===== src/rtl/bitstream_pkg.sv =====
// Shared types for the stochastic bitstream neuron: FSM states and
// maximal-length Fibonacci LFSR tap masks for widths 8..32.
package bitstream_pkg;

  typedef enum logic [1:0] {IDLE, RUN, DONE} state_e;

  // Tap mask: bit (p-1) set for each tap position p of a maximal-length polynomial.
  function automatic logic [31:0] lfsr_taps(input int width);
    case (width)
      8:       return 32'h0000_00B8;
      9:       return 32'h0000_0110;
      10:      return 32'h0000_0240;
      11:      return 32'h0000_0500;
      12:      return 32'h0000_0829;
      13:      return 32'h0000_100D;
      14:      return 32'h0000_2015;
      15:      return 32'h0000_6000;
      16:      return 32'h0000_D008;
      17:      return 32'h0001_2000;
      18:      return 32'h0002_0400;
      19:      return 32'h0004_0023;
      20:      return 32'h0009_0000;
      21:      return 32'h0014_0000;
      22:      return 32'h0030_0000;
      23:      return 32'h0042_0000;
      24:      return 32'h00E1_0000;
      25:      return 32'h0120_0000;
      26:      return 32'h0200_0023;
      27:      return 32'h0400_0013;
      28:      return 32'h0900_0000;
      29:      return 32'h1400_0000;
      30:      return 32'h2000_0029;
      31:      return 32'h4800_0000;
      32:      return 32'h8020_0003;
      default: return 32'h0000_00B8;
    endcase
  endfunction

endpackage


===== src/rtl/bitstream_neuron_acc_sng.sv =====
// Stochastic number generator: free-running LFSR compared against a stored value.
module sng
  import bitstream_pkg::*;
#(
  parameter int WIDTH = 16,
  parameter int SEED  = 1
) (
  input  logic             clk,
  input  logic             n_rst,
  input  logic [WIDTH-1:0] value,
  output logic             bit_o
);

  localparam logic [31:0]      TAPS32 = lfsr_taps(WIDTH);
  localparam logic [WIDTH-1:0] TAPS   = TAPS32[WIDTH-1:0];
  localparam logic [WIDTH-1:0] SEED_W = WIDTH'(SEED);
  // All-zero is the lock-up state of an XOR LFSR, so never seed it.
  localparam logic [WIDTH-1:0] INIT   = (SEED_W == '0) ? WIDTH'(1) : SEED_W;

  logic [WIDTH-1:0] lfsr_q, lfsr_d;

  always_comb lfsr_d = {lfsr_q[WIDTH-2:0], ^(lfsr_q & TAPS)};

  always_ff @(posedge clk or negedge n_rst) begin
    if (!n_rst) lfsr_q <= INIT;
    else        lfsr_q <= lfsr_d;
  end

  assign bit_o = (lfsr_q <= value);

endmodule


===== src/rtl/bitstream_neuron_acc.sv =====
// Stochastic bitstream neuron: unipolar AND/OR or bipolar XNOR/MUX with
// saturating-counter ReLU, counting output ones over a 2^STREAM_LOG2 window.
module bitstream_neuron_acc
  import bitstream_pkg::*;
#(
  parameter int INPUT_SIZE  = 4,
  parameter int WIDTH       = 16,
  parameter int STREAM_LOG2 = 8,
  parameter int ACT_BITS    = 3,
  parameter int SEED        = 0
) (
  input  logic                           clk,
  input  logic                           n_rst,
  input  logic                           cfg_bipolar,
  input  logic                           start,
  input  logic                           wr_en,
  input  logic [$clog2(INPUT_SIZE+1)-1:0] wr_addr,
  input  logic [WIDTH-1:0]               wr_data,
  input  logic [INPUT_SIZE-1:0]          neuron_input,
  output logic                           neuron_output,
  output logic                           busy,
  output logic [STREAM_LOG2:0]           count_out,
  output logic                           count_valid
);

  localparam int                   AW        = $clog2(INPUT_SIZE+1);
  localparam logic [AW-1:0]        BIAS_ADDR = AW'(INPUT_SIZE);
  localparam logic [STREAM_LOG2:0] WIN       = {1'b1, {STREAM_LOG2{1'b0}}};
  localparam logic [ACT_BITS-1:0]  MID       = {1'b1, {(ACT_BITS-1){1'b0}}};
  localparam logic [ACT_BITS-1:0]  MAX       = '1;

  state_e                          state_q, state_d;
  logic [INPUT_SIZE:0][WIDTH-1:0]  w_q, w_d;
  logic [STREAM_LOG2:0]            cyc_q, cyc_d, ones_q, ones_d, cnt_q, cnt_d;
  logic [AW-1:0]                   sel_q, sel_d;
  logic [ACT_BITS-1:0]             s_q, s_d;
  logic                            tog_q, tog_d, mode_q, mode_d;
  logic                            out_q, out_d, cv_q, cv_d;
  logic [INPUT_SIZE:0]             sbit, mux_in;
  logic                            sum, act;

  // Slot INPUT_SIZE of the register file and SNG array is the bias.
  for (genvar k = 0; k <= INPUT_SIZE; k++) begin : g_sng
    sng #(.WIDTH(WIDTH), .SEED(SEED + k + 1)) u_sng (
      .clk   (clk),
      .n_rst (n_rst),
      .value (w_q[k]),
      .bit_o (sbit[k])
    );
  end

  always_comb begin
    mux_in = {sbit[INPUT_SIZE], ~(sbit[INPUT_SIZE-1:0] ^ neuron_input)};
    if (mode_q) begin
      sum = mux_in[sel_q];
      act = (s_q >= MID) ? sum : tog_q;
    end else begin
      sum = sbit[INPUT_SIZE] | (|(sbit[INPUT_SIZE-1:0] & neuron_input));
      act = sum;
    end
  end

  always_comb begin
    state_d = state_q;
    w_d     = w_q;
    cyc_d   = cyc_q;
    ones_d  = ones_q;
    cnt_d   = cnt_q;
    sel_d   = sel_q;
    s_d     = s_q;
    tog_d   = tog_q;
    mode_d  = mode_q;
    out_d   = 1'b0;
    cv_d    = 1'b0;
    if (state_q == IDLE && wr_en && wr_addr <= BIAS_ADDR) w_d[wr_addr] = wr_data;
    case (state_q)
      IDLE: if (start) begin
        state_d = RUN;
        mode_d  = cfg_bipolar;
        cyc_d   = '0;
        ones_d  = '0;
        sel_d   = '0;
        tog_d   = 1'b0;
        s_d     = MID;
      end
      RUN: begin
        cyc_d = cyc_q + 1'b1;
        // out_q lags act by one cycle, so sampling starts at index 1.
        if (cyc_q != '0) ones_d = ones_q + {{STREAM_LOG2{1'b0}}, out_q};
        if (cyc_q == WIN) begin
          state_d = DONE;
          cnt_d   = ones_d;
          cv_d    = 1'b1;
        end else begin
          out_d = act;
          sel_d = (sel_q == BIAS_ADDR) ? '0 : sel_q + 1'b1;
          tog_d = ~tog_q;
          if (sum && s_q != MAX)       s_d = s_q + 1'b1;
          else if (!sum && s_q != '0)  s_d = s_q - 1'b1;
        end
      end
      DONE:    state_d = IDLE;
      default: state_d = IDLE;
    endcase
  end

  always_ff @(posedge clk or negedge n_rst) begin
    if (!n_rst) begin
      state_q <= IDLE;
      w_q     <= '0;
      cyc_q   <= '0;
      ones_q  <= '0;
      cnt_q   <= '0;
      sel_q   <= '0;
      s_q     <= MID;
      tog_q   <= 1'b0;
      mode_q  <= 1'b0;
      out_q   <= 1'b0;
      cv_q    <= 1'b0;
    end else begin
      state_q <= state_d;
      w_q     <= w_d;
      cyc_q   <= cyc_d;
      ones_q  <= ones_d;
      cnt_q   <= cnt_d;
      sel_q   <= sel_d;
      s_q     <= s_d;
      tog_q   <= tog_d;
      mode_q  <= mode_d;
      out_q   <= out_d;
      cv_q    <= cv_d;
    end
  end

  assign neuron_output = out_q;
  assign busy          = (state_q != IDLE);
  assign count_out     = cnt_q;
  assign count_valid   = cv_q;

endmodule


===== config.mk =====
export PLATFORM = asap7
export DESIGN_NAME = bitstream_neuron_acc
export DESIGN_NICKNAME = d
export VERILOG_FILES = /design/src/rtl/bitstream_pkg.sv /design/src/rtl/bitstream_neuron_acc_sng.sv /design/src/rtl/bitstream_neuron_acc.sv
export SDC_FILE = /design/constraint.sdc
export NUM_CORES = 1
export LEC_CHECK = 0
export BUFFER_PORTS_ARGS = -buffer_cell BUFx2_ASAP7_75t_R
export CAP_MARGIN = 30
export CORE_MARGIN = 1.5
export CORE_UTILIZATION = 52
export CORNER = TC
export DETAILED_ROUTE_END_ITERATION = 16
export GPL_ROUTABILITY_DRIVEN = 0
export GPL_TIMING_DRIVEN = 0
export PLACE_DENSITY = 0.76
export SYNTH_ARGS = -nofsm -noshare
export SYNTH_HDL_FRONTEND = slang
export SYNTH_HIERARCHICAL = 1
export SYNTH_MINIMUM_KEEP_SIZE = 0
export SYNTH_SLANG_ARGS = --single-unit

===== constraint.sdc =====
# times in ps, capacitances in fF
create_clock -name clk -period 935 [get_ports clk]
set_clock_uncertainty 5 [all_clocks]
set_input_delay 140.25 -clock clk [delete_from_list [all_inputs] [get_ports clk]]
set_output_delay 140.25 -clock clk [all_outputs]
set_load 1 [all_outputs]

===== asap7_excerpts/config.mk =====
# From asap7/config.mk (excerpt)
# The design's config.mk overrides what is set with ?=.
export DONT_USE_CELLS          = *x1p*_ASAP7* *xp*_ASAP7*
export DONT_USE_CELLS          += SDF* ICG*
export PLACE_DENSITY ?= 0.60
export MIN_ROUTING_LAYER       ?= M2
export MIN_CLK_ROUTING_LAYER   ?= M4
export MAX_ROUTING_LAYER       ?= M7

===== asap7_excerpts/tech.lef =====
# From asap7/lef/asap7_tech_1x_201209.lef (excerpt)
LAYER M1
  TYPE ROUTING ;
  DIRECTION VERTICAL ;
  PITCH 0.036 ;
  WIDTH 0.018 ;
END M1
LAYER M2
  TYPE ROUTING ;
  DIRECTION HORIZONTAL ;
  WIDTH 0.018 ;
  PITCH 0.045 0.036 ;
END M2
LAYER M3
  TYPE ROUTING ;
  DIRECTION VERTICAL ;
  PITCH 0.036 ;
  WIDTH 0.018 ;
END M3
LAYER M4
  TYPE ROUTING ;
  DIRECTION HORIZONTAL ;
  PITCH 0.048 ;
  WIDTH 0.024 ;
END M4
LAYER M5
  TYPE ROUTING ;
  DIRECTION VERTICAL ;
  PITCH 0.048 ;
  WIDTH 0.024 ;
END M5
LAYER M6
  TYPE ROUTING ;
  DIRECTION HORIZONTAL ;
  PITCH 0.064 ;
  WIDTH 0.032 ;
END M6
LAYER M7
  TYPE ROUTING ;
  DIRECTION VERTICAL ;
  PITCH 0.064 ;
  WIDTH 0.032 ;
  TYPE ROUTING ;
  DIRECTION VERTICAL ;
END M7
# From asap7/lef/asap7sc7p5t_28_R_1x_220121a.lef (excerpt)
SITE asap7sc7p5t
  CLASS CORE ;
  SIZE 0.054 BY 0.270 ;
END asap7sc7p5t

===== asap7_excerpts/setRC.tcl =====
# From asap7/setRC.tcl (excerpt)
# kohm/um and fF/um, for estimates until the routed wires are extracted.
set_layer_rc -layer M2 -resistance 4.62311E-02 -capacitance 1.84542E-01
set_layer_rc -layer M3 -resistance 3.63251E-02 -capacitance 1.53955E-01
set_layer_rc -layer M4 -resistance 2.03083E-02 -capacitance 1.89434E-01
set_layer_rc -layer M5 -resistance 1.93005E-02 -capacitance 1.71593E-01
set_layer_rc -layer M6 -resistance 1.18619E-02 -capacitance 1.76146E-01
set_layer_rc -layer M7 -resistance 1.25311E-02 -capacitance 1.47030E-01
set_wire_rc -signal -resistance 3.23151E-02 -capacitance 1.73323E-01
set_wire_rc -clock -resistance 5.13971E-02 -capacitance 1.44549E-01

===== asap7_excerpts/cells.lib =====
/* Parts of the Liberty data used for synthesis and timing (excerpt, values as in the source). It
   holds, for a selection of cell families, the type with the most total area after synthesis of the
   first run. Some cells of the worst setup path after layout of the first run are included. Delay
   tables are given for some arcs of that path. Where several tables fit an arc's edges, the slowest
   sets its delay; tables that set no delay on this path are left out. Units and nominal conditions,
   the same in each file, are given once. Everything else is left out. */
/* asap7/lib/NLDM/asap7sc7p5t_AO_RVT_TT_nldm_211120.lib.gz */
library (asap7sc7p5t_AO_RVT_TT_nldm_211120) {
  delay_model : table_lookup;
  capacitive_load_unit (1,ff);
  leakage_power_unit : "1pW";
  time_unit : "1ps";
  voltage_unit : "1V";
  nom_temperature : 25;
  nom_voltage : 0.7;
  operating_conditions (PVT_0P7V_25C) {
    process : 1;
    temperature : 25;
    voltage : 0.7;
  }
  cell (AO21x1_ASAP7_75t_R) {
    area : 0.08748;
    leakage_power () {
      value : 121.333;
    }
    pin (Y) {
      direction : output;
      function : "(A1 * A2) + (B)";
      max_capacitance : 46.08;
    }
    pin (A1) {
      direction : input;
      capacitance : 0.556025;
    }
    pin (A2) {
      direction : input;
      capacitance : 0.57002;
    }
    pin (B) {
      direction : input;
      capacitance : 0.570737;
    }
  }
}
/* asap7/lib/NLDM/asap7sc7p5t_INVBUF_RVT_TT_nldm_220122.lib.gz */
library (asap7sc7p5t_INVBUF_RVT_TT_nldm_211120) {
  cell (INVx1_ASAP7_75t_R) {
    area : 0.04374;
    leakage_power () {
      value : 51.1588;
    }
    pin (Y) {
      direction : output;
      function : "!A";
      max_capacitance : 46.08;
    }
    pin (A) {
      direction : input;
      capacitance : 0.619928;
    }
  }
}
/* asap7/lib/NLDM/asap7sc7p5t_OA_RVT_TT_nldm_211120.lib.gz */
library (asap7sc7p5t_OA_RVT_TT_nldm_211120) {
  lu_table_template (delay_template_7x7_x1) {
    variable_1 : input_net_transition;
    variable_2 : total_output_net_capacitance;
  }
  cell (OAI21x1_ASAP7_75t_R) {
    area : 0.11664;
    pin (Y) {
      direction : output;
      function : "(!A1 * !A2) + (!B)";
      max_capacitance : 46.08;
      timing () {
        related_pin : "A2";
        timing_sense : negative_unate;
        timing_type : combinational;
        cell_rise (delay_template_7x7_x1) {
          index_1 ("5, 10, 20, 40, 80, 160, 320");
          index_2 ("0.72, 1.44, 2.88, 5.76, 11.52, 23.04, 46.08");
          values ( \
            "10.3322, 13.1683, 18.7966, 29.9517, 52.2451, 96.7766, 185.788", \
            "11.6909, 14.5349, 20.1832, 31.3675, 53.6559, 98.1501, 187.188", \
            "14.1583, 17.2087, 22.8561, 34.0502, 56.3046, 100.952, 189.98", \
            "17.7709, 21.4119, 27.9083, 39.3948, 61.8334, 106.403, 195.057", \
            "22.9054, 27.3503, 35.5232, 49.1045, 72.5953, 117.166, 206.036", \
            "29.9966, 36.0839, 46.4939, 63.1631, 91.4179, 138.746, 228.205", \
            "40.5997, 48.6266, 61.9226, 83.4973, 119.041, 175.968, 270.975" \
          );
        }
      }
    }
    pin (A1) {
      direction : input;
      capacitance : 1.1124;
    }
    pin (A2) {
      direction : input;
      capacitance : 0.952497;
    }
    pin (B) {
      direction : input;
      capacitance : 1.25069;
    }
  }
}
/* asap7/lib/NLDM/asap7sc7p5t_SEQ_RVT_TT_nldm_220123.lib */
library (asap7sc7p5t_SEQ_RVT_TT_nldm_220123) {
  cell (DFFASRHQNx1_ASAP7_75t_R) {
    area : 0.37908;
    leakage_power () {
      value : 288.555;
    }
    pin (QN) {
      direction : output;
      function : "IQN";
      max_capacitance : 46.08;
    }
    pin (CLK) {
      direction : input;
      capacitance : 0.462899;
    }
    pin (D) {
      direction : input;
      capacitance : 0.561679;
    }
    pin (RESETN) {
      direction : input;
      capacitance : 0.73979;
    }
    pin (SETN) {
      direction : input;
      capacitance : 1.07945;
    }
    ff (IQN,IQNN) {
      clear : "!SETN";
      clocked_on : "CLK";
      next_state : "!D";
      preset : "!RESETN";
    }
  }
}
/* asap7/lib/NLDM/asap7sc7p5t_SIMPLE_RVT_TT_nldm_211120.lib.gz */
library (asap7sc7p5t_SIMPLE_RVT_TT_nldm_211120) {
  lu_table_template (delay_template_7x7_x1) {
    variable_1 : input_net_transition;
    variable_2 : total_output_net_capacitance;
  }
  cell (NOR2x1_ASAP7_75t_R) {
    area : 0.08748;
    leakage_power () {
      value : 82.0628;
    }
    pin (Y) {
      direction : output;
      function : "(!A * !B)";
      max_capacitance : 46.08;
      timing () {
        related_pin : "B";
        timing_sense : negative_unate;
        timing_type : combinational;
        cell_fall (delay_template_7x7_x1) {
          index_1 ("5, 10, 20, 40, 80, 160, 320");
          index_2 ("0.72, 1.44, 2.88, 5.76, 11.52, 23.04, 46.08");
          values ( \
            "7.43746, 9.9339, 14.7059, 24.0768, 42.7838, 80.1094, 154.764", \
            "9.06089, 11.5417, 16.4448, 25.7787, 44.5342, 81.8424, 156.466", \
            "11.6821, 14.8341, 19.867, 29.299, 48.0189, 85.2409, 159.968", \
            "15.2783, 19.5744, 26.2043, 36.3938, 55.0684, 92.5107, 166.811", \
            "20.1884, 25.9605, 35.1044, 48.7026, 69.7167, 107.044, 181.205", \
            "26.9752, 34.8514, 47.2917, 66.0905, 94.0984, 135.964, 210.14", \
            "36.3657, 47.0843, 63.6853, 89.4632, 127.108, 184.665, 268.804" \
          );
        }
      }
    }
    pin (A) {
      direction : input;
      capacitance : 1.00136;
    }
    pin (B) {
      direction : input;
      capacitance : 1.01718;
    }
  }
  cell (XNOR2x2_ASAP7_75t_R) {
    area : 0.16038;
    leakage_power () {
      value : 236.537;
    }
    pin (Y) {
      direction : output;
      function : "(A * B) + (!A * !B)";
      max_capacitance : 92.16;
    }
    pin (A) {
      direction : input;
      capacitance : 0.972655;
    }
    pin (B) {
      direction : input;
      capacitance : 0.940348;
    }
  }
  cell (XOR2x2_ASAP7_75t_R) {
    area : 0.16038;
    pin (Y) {
      direction : output;
      function : "(A * !B) + (!A * B)";
      max_capacitance : 92.16;
      timing () {
        related_pin : "A";
        timing_sense : negative_unate;
        timing_type : combinational;
        when : "B";
        cell_fall (delay_template_7x7_x1) {
          index_1 ("5, 10, 20, 40, 80, 160, 320");
          index_2 ("1.44, 2.88, 5.76, 11.52, 23.04, 46.08, 92.16");
          values ( \
            "26.1553, 29.153, 34.3167, 43.9281, 62.7325, 100.219, 175.064", \
            "27.7236, 30.7287, 35.8752, 45.5044, 64.2948, 101.799, 176.63", \
            "30.4971, 33.4898, 38.6542, 48.2686, 67.0888, 104.566, 179.404", \
            "34.4458, 37.431, 42.6306, 52.1919, 70.9818, 108.44, 183.289", \
            "39.7311, 42.7322, 47.9061, 57.4874, 76.2791, 113.782, 188.595", \
            "46.8109, 49.8376, 55.0485, 64.6569, 83.4412, 120.873, 195.69", \
            "55.2489, 58.3212, 63.5779, 73.2471, 92.0881, 129.528, 204.379" \
          );
        }
      }
    }
    pin (A) {
      direction : input;
      capacitance : 0.920837;
    }
    pin (B) {
      direction : input;
      capacitance : 0.972031;
    }
  }
}

=== Use of the excerpt's cells after synthesis of the first run ===
{| class="wikitable"
|+ Instances and area
! cell !! number !! area (sq um)
|-
| DFFASRHQNx1 || 199 || 75.437
|-
| XNOR2x2 || 61 || 9.783
|-
| INVx1 || 195 || 8.529
|-
| AO21x1 || 85 || 7.436
|-
| NOR2x1 || 68 || 5.949
|-
| OAI21x1 || 18 || 2.100
|-
| XOR2x2 || 12 || 1.925
|-
| other types (31) || 356 || 37.864
|-
| all cells || 994 || 149.022
|}

=== Slew, load and delay along the final worst setup path of the first run ===
With extracted wires. A load is pins plus wire; the timer also models wire resistance, so a delay can differ from the table's value at that load.

* Kind: reg2reg
* Clock arrival at the launching flip-flop: 84.9 ps

{| class="wikitable"
|+ Arc by arc
! cell !! arc !! edge in and out !! input wire delay (ps) !! input slew (ps) !! load (fF) !! cell delay (ps)
|-
| DFFASRHQNx1 || CLK to QN || rise to rise || 0.0 || 18.7 || 2.04 || 64.6
|-
| INVx1 || A to Y || rise to fall || 0.3 || 32.2 || 2.29 || 19.6
|-
| XNOR2x1 || A to Y || fall to fall || 0.2 || 23.2 || 1.42 || 25.7
|-
| OR4x1 || D to Y || fall to fall || 0.1 || 20.3 || 1.63 || 44.5
|-
| OR5x1 || A to Y || fall to fall || 0.3 || 20.8 || 2.37 || 49.0
|-
| AOI21x1 || B to Y || fall to rise || 0.1 || 28.7 || 1.25 || 19.3
|-
| OAI22x1 || A2 to Y || rise to fall || 0.1 || 22.1 || 3.87 || 23.0
|-
| XOR2x2 || A to Y || fall to rise || 1.5 || 33.9 || 0.65 || 38.6
|-
| OR3x1 || C to Y || rise to rise || 0.1 || 9.8 || 0.61 || 15.5
|-
| AND4x1 || B to Y || rise to rise || 0.0 || 9.7 || 3.23 || 41.4
|-
| OAI21x1 || A2 to Y || rise to fall || 0.4 || 36.7 || 2.29 || 19.2
|-
| OAI21x1 || A2 to Y || fall to rise || 0.2 || 24.2 || 3.83 || 27.4
|-
| NOR2x1 || B to Y || rise to fall || 0.6 || 42.5 || 1.54 || 20.4
|-
| FAx1 || CI to CON || fall to rise || 0.1 || 24.6 || 0.91 || 26.1
|-
| XOR2x2 || A to Y || rise to fall || 0.1 || 44.3 || 1.00 || 34.1
|-
| AOI21x1 || A2 to Y || fall to rise || 0.1 || 10.5 || 0.61 || 11.3
|}

* Arrival: 568.7 ps
* Data required time: 994.1 ps
* Setup slack: 425.4 ps

==> results_dict.tcl, run 1 <==
set metrics [dict create \
    outcome "finished clean" \
    fillers 1394 \
    reg2reg_to "s_q[2]" \
    wl_per_cell_um 1.81 \
    setup_viol 0 \
    crit_path_start "w_q[15]" \
    rows 62 \
    worst_setup_path_start_kind "register" \
    die_h_um 19.9 \
    path_delay_family "simple AND/OR/NAND/NOR gates" \
    maxSlewViolCount 0 \
    crit_slowest_cell "DFFASRHQNx1" \
    worst-path-buf-inv 1 \
    tightest_slew_ps 105 \
    ys_top_cells_by_count "DFFASRHQNx1, INVx1, AO21x1" \
    die_w_um 19.9 \
    ys_types 38 \
    max_freq_mhz 1960 \
    cp_max_fo 4 \
    area_growth_pct 14.7 \
    synth_flop_cell "DFFASRHQNx1" \
    fin_ws_ps 425 \
    cts_resized 0 \
    crit_chain "INVx1, XNOR2x1, OR4x1, OR5x1, AOI21x1, OAI22x1, XOR2x2, OR3x1, AND4x1, OAI21x1, OAI21x1, NOR2x1, FAx1, XOR2x2, AOI21x1" \
    grt_max_degree 58 \
    drt-pass1-iter-count 4 \
    cts_root_buf "BUFx4" \
    vias 9044 \
    rrSetupSlack_ps 425 \
    first_global_vias 8373 \
    drt_iter0_drc 221 \
    syn_inst 994 \
    ant_nets 0 \
    cts.clk_slew.worst_paths_ps 20 \
    drt_wl_total_um 2510 \
    cts_tree "built" \
    fin_crit_ps 510 \
    cts_hold_buffers 0 \
    crit_type "reg -> reg" \
    clk_latency_ps 88 \
    cp_data_arrival_time_ps 569 \
    netlist_area_um2 149 \
    fin_nets 1277 \
    m2_length_um 904 \
    hp-class "in -> async" \
    cts_setup_buffers 0 \
    ys_top_cells_by_area "DFFASRHQNx1, XNOR2x2, INVx1" \
    fin_crit_sh 0.545 \
    seqCellArea_um2 75.4 \
    power_leakage_nw 138 \
    wl_m3_um 1350 \
    drc 0 \
    cpPeakStageDelay_ps 65 \
    pre_cts_ws_ps 425 \
    path_depth 15 \
    whs_ps 44.8 \
    endpoint_kind "register" \
    wl_m4_um 213 \
    cts_buffers 17 \
    hpwl_um 1860 \
    core_area_um2 283 \
    tns_ps 0 \
    pwr_density_cell_mw_per_mm2 2220 \
    crit_required_ps 994 \
    peakVddDrop_v 0.00128 \
    rr_worst_depth 15 \
    clock_sinks 199 \
    io_pins 40 \
    avgSynthCellArea_um2 0.150 \
    drive_gt1_frac 0.255 \
    n_antenna_cell 0 \
    yosys.area.top_type "DFFASRHQNx1" \
    routed_via_density 6.53 \
    port_buffers 39 \
    rsz0062_at_grt "no" \
    multi_input_area_um2 62.9 \
    cts_max_path_buffers 2 \
    fin_util 0.604 \
    relSlewSlack 0.670 \
    cts_htree_levels 4 \
    yosys.cell_count.top_type "DFFASRHQNx1" \
    maxCapViolCount 0 \
    r2r_start "w_q[15]" \
    yosysWarningCount 37 \
    grt_pass1_wl_um 4040 \
    async_flop_share 1.00 \
    synth-seq-cells 199 \
    synth_top_area_share 0.506 \
    crit_end "s_q[2]" \
    hold_viol_final 0 \
    initial_core_util 0.527 \
    grt_use_total 0.0793 \
    ys_seq_area_frac 0.506 \
    die_area_um2 397 \
    gr-total-overflow 0 \
]
## final cells by class
cell class | count | area share
clock inverters | 13 | 0.0130
flip-flops and latches | 199 | 0.441
multi-input cells | 569 | 0.368
inverters | 195 | 0.0499
well taps | 124 | 0.0211
tie cells | 199 | 0.0509
repair buffers | 42 | 0.0247
clock buffers | 18 | 0.0201
plain buffers | 25 | 0.0113
## worst min-delay path by stage
stage | to | slack, ps | cells after the start
floorplan | g_sng[0].u_sng/lfsr_q[10] | 48 | 1
global placement | g_sng[4].u_sng/lfsr_q[1] | 52 | 1
detailed placement | g_sng[3].u_sng/lfsr_q[10] | 51 | 1
CTS | g_sng[3].u_sng/lfsr_q[13] | 45 | 1
global route | g_sng[3].u_sng/lfsr_q[13] | 44 | 1
finish | g_sng[3].u_sng/lfsr_q[13] | 45 | 1
## cell usage in the layout, fill, tap and decap left out, drive strengths merged, types with 12 or more instances in the layout
cell         n
NAND2       42
XNOR2       82
TIEHI      199
MAJ         25
XOR2        12
BUF         85
INV        204
OR2         34
OAI21       18
OR5         15
AO21        86
AND3        17
DFFASRHQN  199
NOR2        69
OA21        43
OR3         22
AND2        25
OR4         22
## state kept, by name (all words and copies together) (netlist names)
register and count:
count_out 9, count_valid 1, cyc_q 9, g_sng.u_sng/lfsr_q 80, mode_q 1, neuron_output 1
ones_q 9, s_q 3, sel_q 3, state_q 2, tog_q 1, w_q 80
## cell families (layout without fill, tap and decap cells)
family                   Yosys count  in the layout  share of synthesized area
adder cells (fa/ha/maj)           26             26                     0.0234
XOR/XNOR                          94             94                      0.103
AND/OR/NAND/NOR                  259            259                      0.161
buffers and inverters            220            293                     0.0701
flip-flops                       199            199                      0.506
other                              6            199                    0.00176
AO/OA/AOI/OAI                    190            190                      0.134
## power breakdown
group	leakage [nW]	switching [W]	total, W	internal (W)
combinational	96.8	0.0000154	0.0000211	0.00000556
sequential	34.1	0.000000485	0.000174	0.000173
clock	6.88	0.000100	0.000185	0.0000851
## worst register-to-register path, stage delays in order, from the launching register on
cell and delay (ps):
DFFASRHQNx1 65, INVx1 20, XNOR2x1 26, OR4x1 45
OR5x1 49, AOI21x1 19, OAI22x1 23, XOR2x2 40
OR3x1 16, AND4x1 41, OAI21x1 20, OAI21x1 28
NOR2x1 21, FAx1 26, XOR2x2 34, AOI21x1 11
## per-stage QoR
stage | power (W) | cells | area, µm²
6_report | 0.000380 | 1384 | 171
5_1_grt | 0.000390 | 1384 | 171
4_1_cts | 0.000382 | 1384 | 171
3_5_place_dp | 0.000200 | 1353 | 165
3_3_place_gp | 0.000199 | 1350 | 164
2_1_floorplan | 0.000188 | 1187 | 157
## routing by layer
| metal | track usage | part of all wire | vias to the layer above |
|---|---|---|---|
| M2 | 0.178 | 0.36 | 5156 |
| M1 | - | - | 3446 |
| M3 | 0.174 | 0.54 | 399 |
| M6 | 0 | 0 | 0 |
| M5 | 0.0158 | 0.016 | 0 |
| M4 | 0.0168 | 0.085 | 43 |
| M7 | 0 | 0 | - |
No activity file was read; power rests on OpenSTA's default activity.
==> run 2: changes to the inputs <==
clock period = 490 ps   (was 935 ps; I/O delays follow)
==> run 2 against run 1 <==
Effect of this change:
- global-route usage is 0.093 points higher
- worst hold slack got worse by 32 ps
- via count increased by 1.2%
- die area stayed put
- largest cell class unchanged
- largest power group unchanged
==> results_dict.tcl, run 2 (same netlist as run 1, synthesis figures left out) <==
set metrics [dict create \
    outcome "finished clean" \
    rows 62 \
    placed_cell_area_um2 165 \
    core_area_um2 283 \
    cts_max_path_buffers 2 \
    clock_sinks 199 \
    fin_ws_ps 2.23 \
    final_cell_mix "DFFASRHQNx1, TIEHIx1, INVx1" \
    cts_root_buf "BUFx4" \
    drc 0 \
    hold_viol_final 0 \
    cp_data_arrival_time_ps 548 \
    wl_m3_um 1380 \
    setup_viol 0 \
    die_area_um2 397 \
    fin_nets 1307 \
    grt_max_degree 58 \
    fin_util 0.614 \
    io_pins 40 \
    initial_core_util 0.527 \
    fin_area_um2 174 \
    path_delay_family "simple AND/OR/NAND/NOR gates" \
    gr-total-overflow 0 \
    crit_required_ps 550 \
    worst_setup_path_start_kind "register" \
    drt_wl_total_um 2550 \
    total_power_w 0.000726 \
    tightest_slew_ps 116 \
    ant_nets 0 \
    pwr_density_cell_mw_per_mm2 4180 \
    n_antenna_cell 0 \
    hp-class "in -> reg" \
    rsz0062_at_grt "yes" \
    pre_cts_ws_ps -19.7 \
    first_global_vias 8504 \
    grt_use_total 0.0803 \
    fillers 1388 \
    peakVddDrop_v 0.00243 \
    drive_gt1_frac 0.276 \
    grt_pass1_wl_um 4090 \
    die_w_um 19.9 \
    area_growth_pct 16.5 \
    max_freq_mhz 2050 \
    vias 9150 \
    biggestRegsByFlops "g_sng.u_sng/lfsr_q: 80 flops, w_q: 80 flops" \
    fin_crit_sh 0.995 \
    cp_max_fo 3 \
    port_buffers 39 \
    maxSlewViolCount 0 \
    worst-path-buf-inv 1 \
    clk_latency_ps 88 \
    top_layer "M5" \
    endpoint_kind "register" \
    die_h_um 19.9 \
    wl_per_cell_um 1.80 \
    cts.clk_slew.worst_paths_ps 22 \
    cts_buffers 17 \
    cts_htree_levels 4 \
    m2_length_um 920 \
    routed_via_density 6.47 \
    cpPeakStageDelay_ps 64 \
    crit_type "reg -> reg" \
    wl_m4_um 206 \
    cts_tree "built" \
    crit_chain "INVx1, XNOR2x2, OR5x1, OR5x1, OAI22x1, XOR2x2, OR3x1, AND4x2, OAI21x1, OAI21x1, NOR2x1, FAx1, AO221x1" \
    hpwl_um 1860 \
    drt_iter0_drc 224 \
    power_leakage_nw 144 \
    relSlewSlack 0.637 \
    maxCapViolCount 0 \
    crit_slowest_cell "DFFASRHQNx1" \
    fin_crit_ps 488 \
    drt-pass1-iter-count 5 \
]
## run 2: area by class of cell
cell class,instances,area [µm²],area share
sequential,199,75.4,0.434
multi-input combinational,569,62.9,0.362
tie,199,8.70,0.0501
inverter,195,8.59,0.0495
timing repair buffer,72,6.81,0.0392
tap,124,3.62,0.0208
clock buffer,18,3.44,0.0198
clock inverter,13,2.22,0.0128
buffer,25,1.92,0.0111
## run 2: per-stage QoR
step	TNS [ps]	hold slack (ps)	std cells
final	0	12.6	1414
after global routing	-21.7	9.63	1414
after CTS	0	11.7	1402
after detailed placement	-29.0	50.5	1353
after global placement	-753	51.7	1350
after floorplan	0	41.8	1187
## run 2: per-layer routing
metal	vias to the layer above	global-route usage
M5	0	0.0158
M4	47	0.0168
M7	-	0
M2	5231	0.179
M3	363	0.178
M6	0	0
M1	3509	-
## run 2: worst paths after layout
kind                                            end  cells past startpoint                      from  slack, ps
setup / recovery                             s_q[1]                     13                    w_q[6]          2
hold / removal                               mode_q                      3               cfg_bipolar         13
setup reg to reg                             s_q[1]                     13                    w_q[6]          2
hold reg to reg            g_sng[2].u_sng/lfsr_q[1]                      1  g_sng[2].u_sng/lfsr_q[0]         48
max in group asynchronous  g_sng[4].u_sng/lfsr_q[2]                      6                     n_rst        262
min in group asynchronous                   w_q[62]                      3                     n_rst         15
## run 2: where the power goes
group,total [W],switching (W),leakage (nW),internal [W]
clock,0.000354,0.000192,6.88,0.000162
sequential,0.000331,0.000000911,34.1,0.000330
combinational,0.0000409,0.0000297,103,0.0000110
## run 2: worst min-delay path, cell delays in order
cell	delay [ps]
BUFx2	15
AND3x1	14
AO21x1	17
## run 2: what timing repair did
action / 4_1_cts / 5_1_grt
endpoints found under the hold margin: 47 / 0
gates resized for setup: 3 / 2
setup buffers: 15 / 12
pin swaps: 9 / 5
endpoints found under the setup margin: 2 / 3
cloned: 0 / 0
hold buffers: 3 / 0
==> run 3: changes to the inputs <==
CORE_UTILIZATION = 40   (was 52)
PLACE_DENSITY = 0.63   (was 0.76)
==> run 3 against run 2 <==
Effect of this change:
- sequential cell count unchanged
- critical path depth increased by 2
- cell count rose by 1.3%
- core utilization shrank 14 points
- non-clock buffer count is the same
- worst setup slack improved by 5.6 ps
- largest cell class unchanged
- sequential share of layout area fell by 0.073 points
- combinational power fell by 1%
- global-route usage down 1.4 points
- routed wire length up 4.6%
- worst hold slack worse by 3.9 ps
==> results_dict.tcl, run 3 (same netlist as run 1, synthesis figures left out) <==
set metrics [dict create \
    fin_ws_ps 7.88 \
    cts_root_buf "BUFx4" \
    cts_max_path_buffers 2 \
    rsz0062_at_grt "yes" \
    drt_wl_total_um 2670 \
    max_freq_mhz 2070 \
    total_power_w 0.000748 \
    wl_m4_um 188 \
    setup_viol 0 \
    outcome "finished clean" \
    clk_latency_ps 89 \
    die_area_um2 497 \
    endpoint_kind "register" \
    grt_pass1_wl_um 4300 \
    rows 71 \
    cts.clk_slew.worst_paths_ps 18 \
    cts_tree "built" \
    power_leakage_nw 144 \
    io_pins 40 \
    vias 9254 \
    fin_crit_ps 482 \
    drt_iter0_drc 239 \
    grt_max_degree 80 \
    rr_worst_depth 15 \
    cp_max_fo 3 \
    pwr_density_cell_mw_per_mm2 4300 \
    routed_via_density 6.46 \
    die_h_um 22.3 \
    wl_per_cell_um 1.86 \
    rrSetupSlack_ps 8 \
    wl_m3_um 1380 \
    cts_buffers 17 \
    reg2reg_to "s_q[2]" \
    drive_gt1_frac 0.278 \
    peakVddDrop_v 0.00204 \
    relSlewSlack 0.481 \
    core_area_um2 370 \
    tightest_slew_ps 166 \
    fin_nets 1307 \
    tns_ps 0 \
    hold_viol_final 0 \
    m2_length_um 1070 \
    first_global_vias 8458 \
    gr-total-overflow 0 \
    grt_use_total 0.0666 \
    final_cell_mix "DFFASRHQNx1, TIEHIx1, INVx1" \
    die_w_um 22.3 \
    drt-pass1-iter-count 4 \
    pre_cts_ws_ps -17.3 \
    placed_cell_area_um2 165 \
    clock_sinks 199 \
    fin_crit_sh 0.984 \
    cts_htree_levels 4 \
    drc 0 \
    port_buffers 39 \
    n_antenna_cell 0 \
    fin_area_um2 174 \
    hp-class "in -> async" \
    hpwl_um 1890 \
    worst_setup_path_start_kind "register" \
    area_growth_pct 16.7 \
    maxCapViolCount 0 \
    fillers 1888 \
    r2r_start "w_q[15]" \
    initial_core_util 0.403 \
    biggestRegsByFlops "g_sng.u_sng/lfsr_q: 80 flops, w_q: 80 flops" \
    ant_nets 0 \
    maxSlewViolCount 0 \
    crit_required_ps 551 \
    cp_data_arrival_time_ps 543 \
    crit_type "reg -> reg" \
]
## run 3: cell count changes in the layout (fill, tap and decap cells not counted), moves of 2 or more
| cell | change |
|---|---|
| INVx6 | -2 |
| INVx1 | -2 |
| BUFx10 | +3 |
| BUFx8 | +3 |
| INVx2 | +2 |
| INVx4 | +3 |
| INVx5 | -4 |
## run 3: timing repair
item / CTS / global route
resized for setup: 4 / 3
setup endpoints to repair: 2 / 3
pin swaps: 7 / 7
setup buffers: 16 / 13
hold buffers: 2 / 0
hold endpoints to repair: 59 / 0
## run 3: layer usage
layer / share of wire / GRT usage / vias up
M7: 0 / 0 / -
M6: 0 / 0 / 0
M5: 0.012 / 0.0112 / 0
M4: 0.070 / 0.0174 / 22
M3: 0.52 / 0.141 / 383
M2: 0.40 / 0.153 / 5347
M1: - / - / 3502
## run 3: report_power, final
group          leakage (nW)  internal [W]  switching (W)
sequential             34.1      0.000331    0.000000944
clock                  7.54      0.000198       0.000177
combinational           103     0.0000103      0.0000301
## run 3: worst max-delay path: stages, from the launching register on
cell and delay [ps]:
DFFASRHQNx1 62, INVx1 18, XNOR2x1 25, OR4x1 42, OR5x1 53, AOI21x1 20
OAI22x1 19, XOR2x2 36, OR3x1 15, AND4x2 40, OAI21x1 16, OAI21x1 20
NOR2x1 17, FAx1 26, XOR2x2 34, AOI21x1 11
## run 3: how the worst max path moves through the flow
stage	to	from	cells after the start	slack, ps
5_1_grt	s_q[1]	w_q[38]	14	-13
3_5_place_dp	s_q[2]	g_sng[2].u_sng/lfsr_q[14]	14	-17
3_3_place_gp	g_sng[4].u_sng/lfsr_q[2]	n_rst	1	-119
2_1_floorplan	s_q[2]	g_sng[1].u_sng/lfsr_q[15]	14	15
4_1_cts	s_q[2]	w_q[31]	15	0.2
6_report	s_q[2]	w_q[15]	15	8
## run 3: through the flow
stage	hold slack [ps]	cells	util
final	8.67	1432	0.471
after global routing	6.23	1432	0.471
after CTS	7.94	1419	0.467
after detailed placement	49.8	1370	0.448
after global placement	51.7	1368	0.445
after floorplan	41.8	1187	-
## run 3: final cells by class
class,count,area [µm²],area share
tap,142,4.14,0.0238
clock buffer,24,4.58,0.0263
inverter,195,8.62,0.0495
timing repair buffer,72,6.53,0.0376
clock inverter,7,1.09,0.00629
sequential,199,75.4,0.434
multi-input combinational,569,62.9,0.362
tie,199,8.70,0.0501
buffer,25,1.92,0.0111
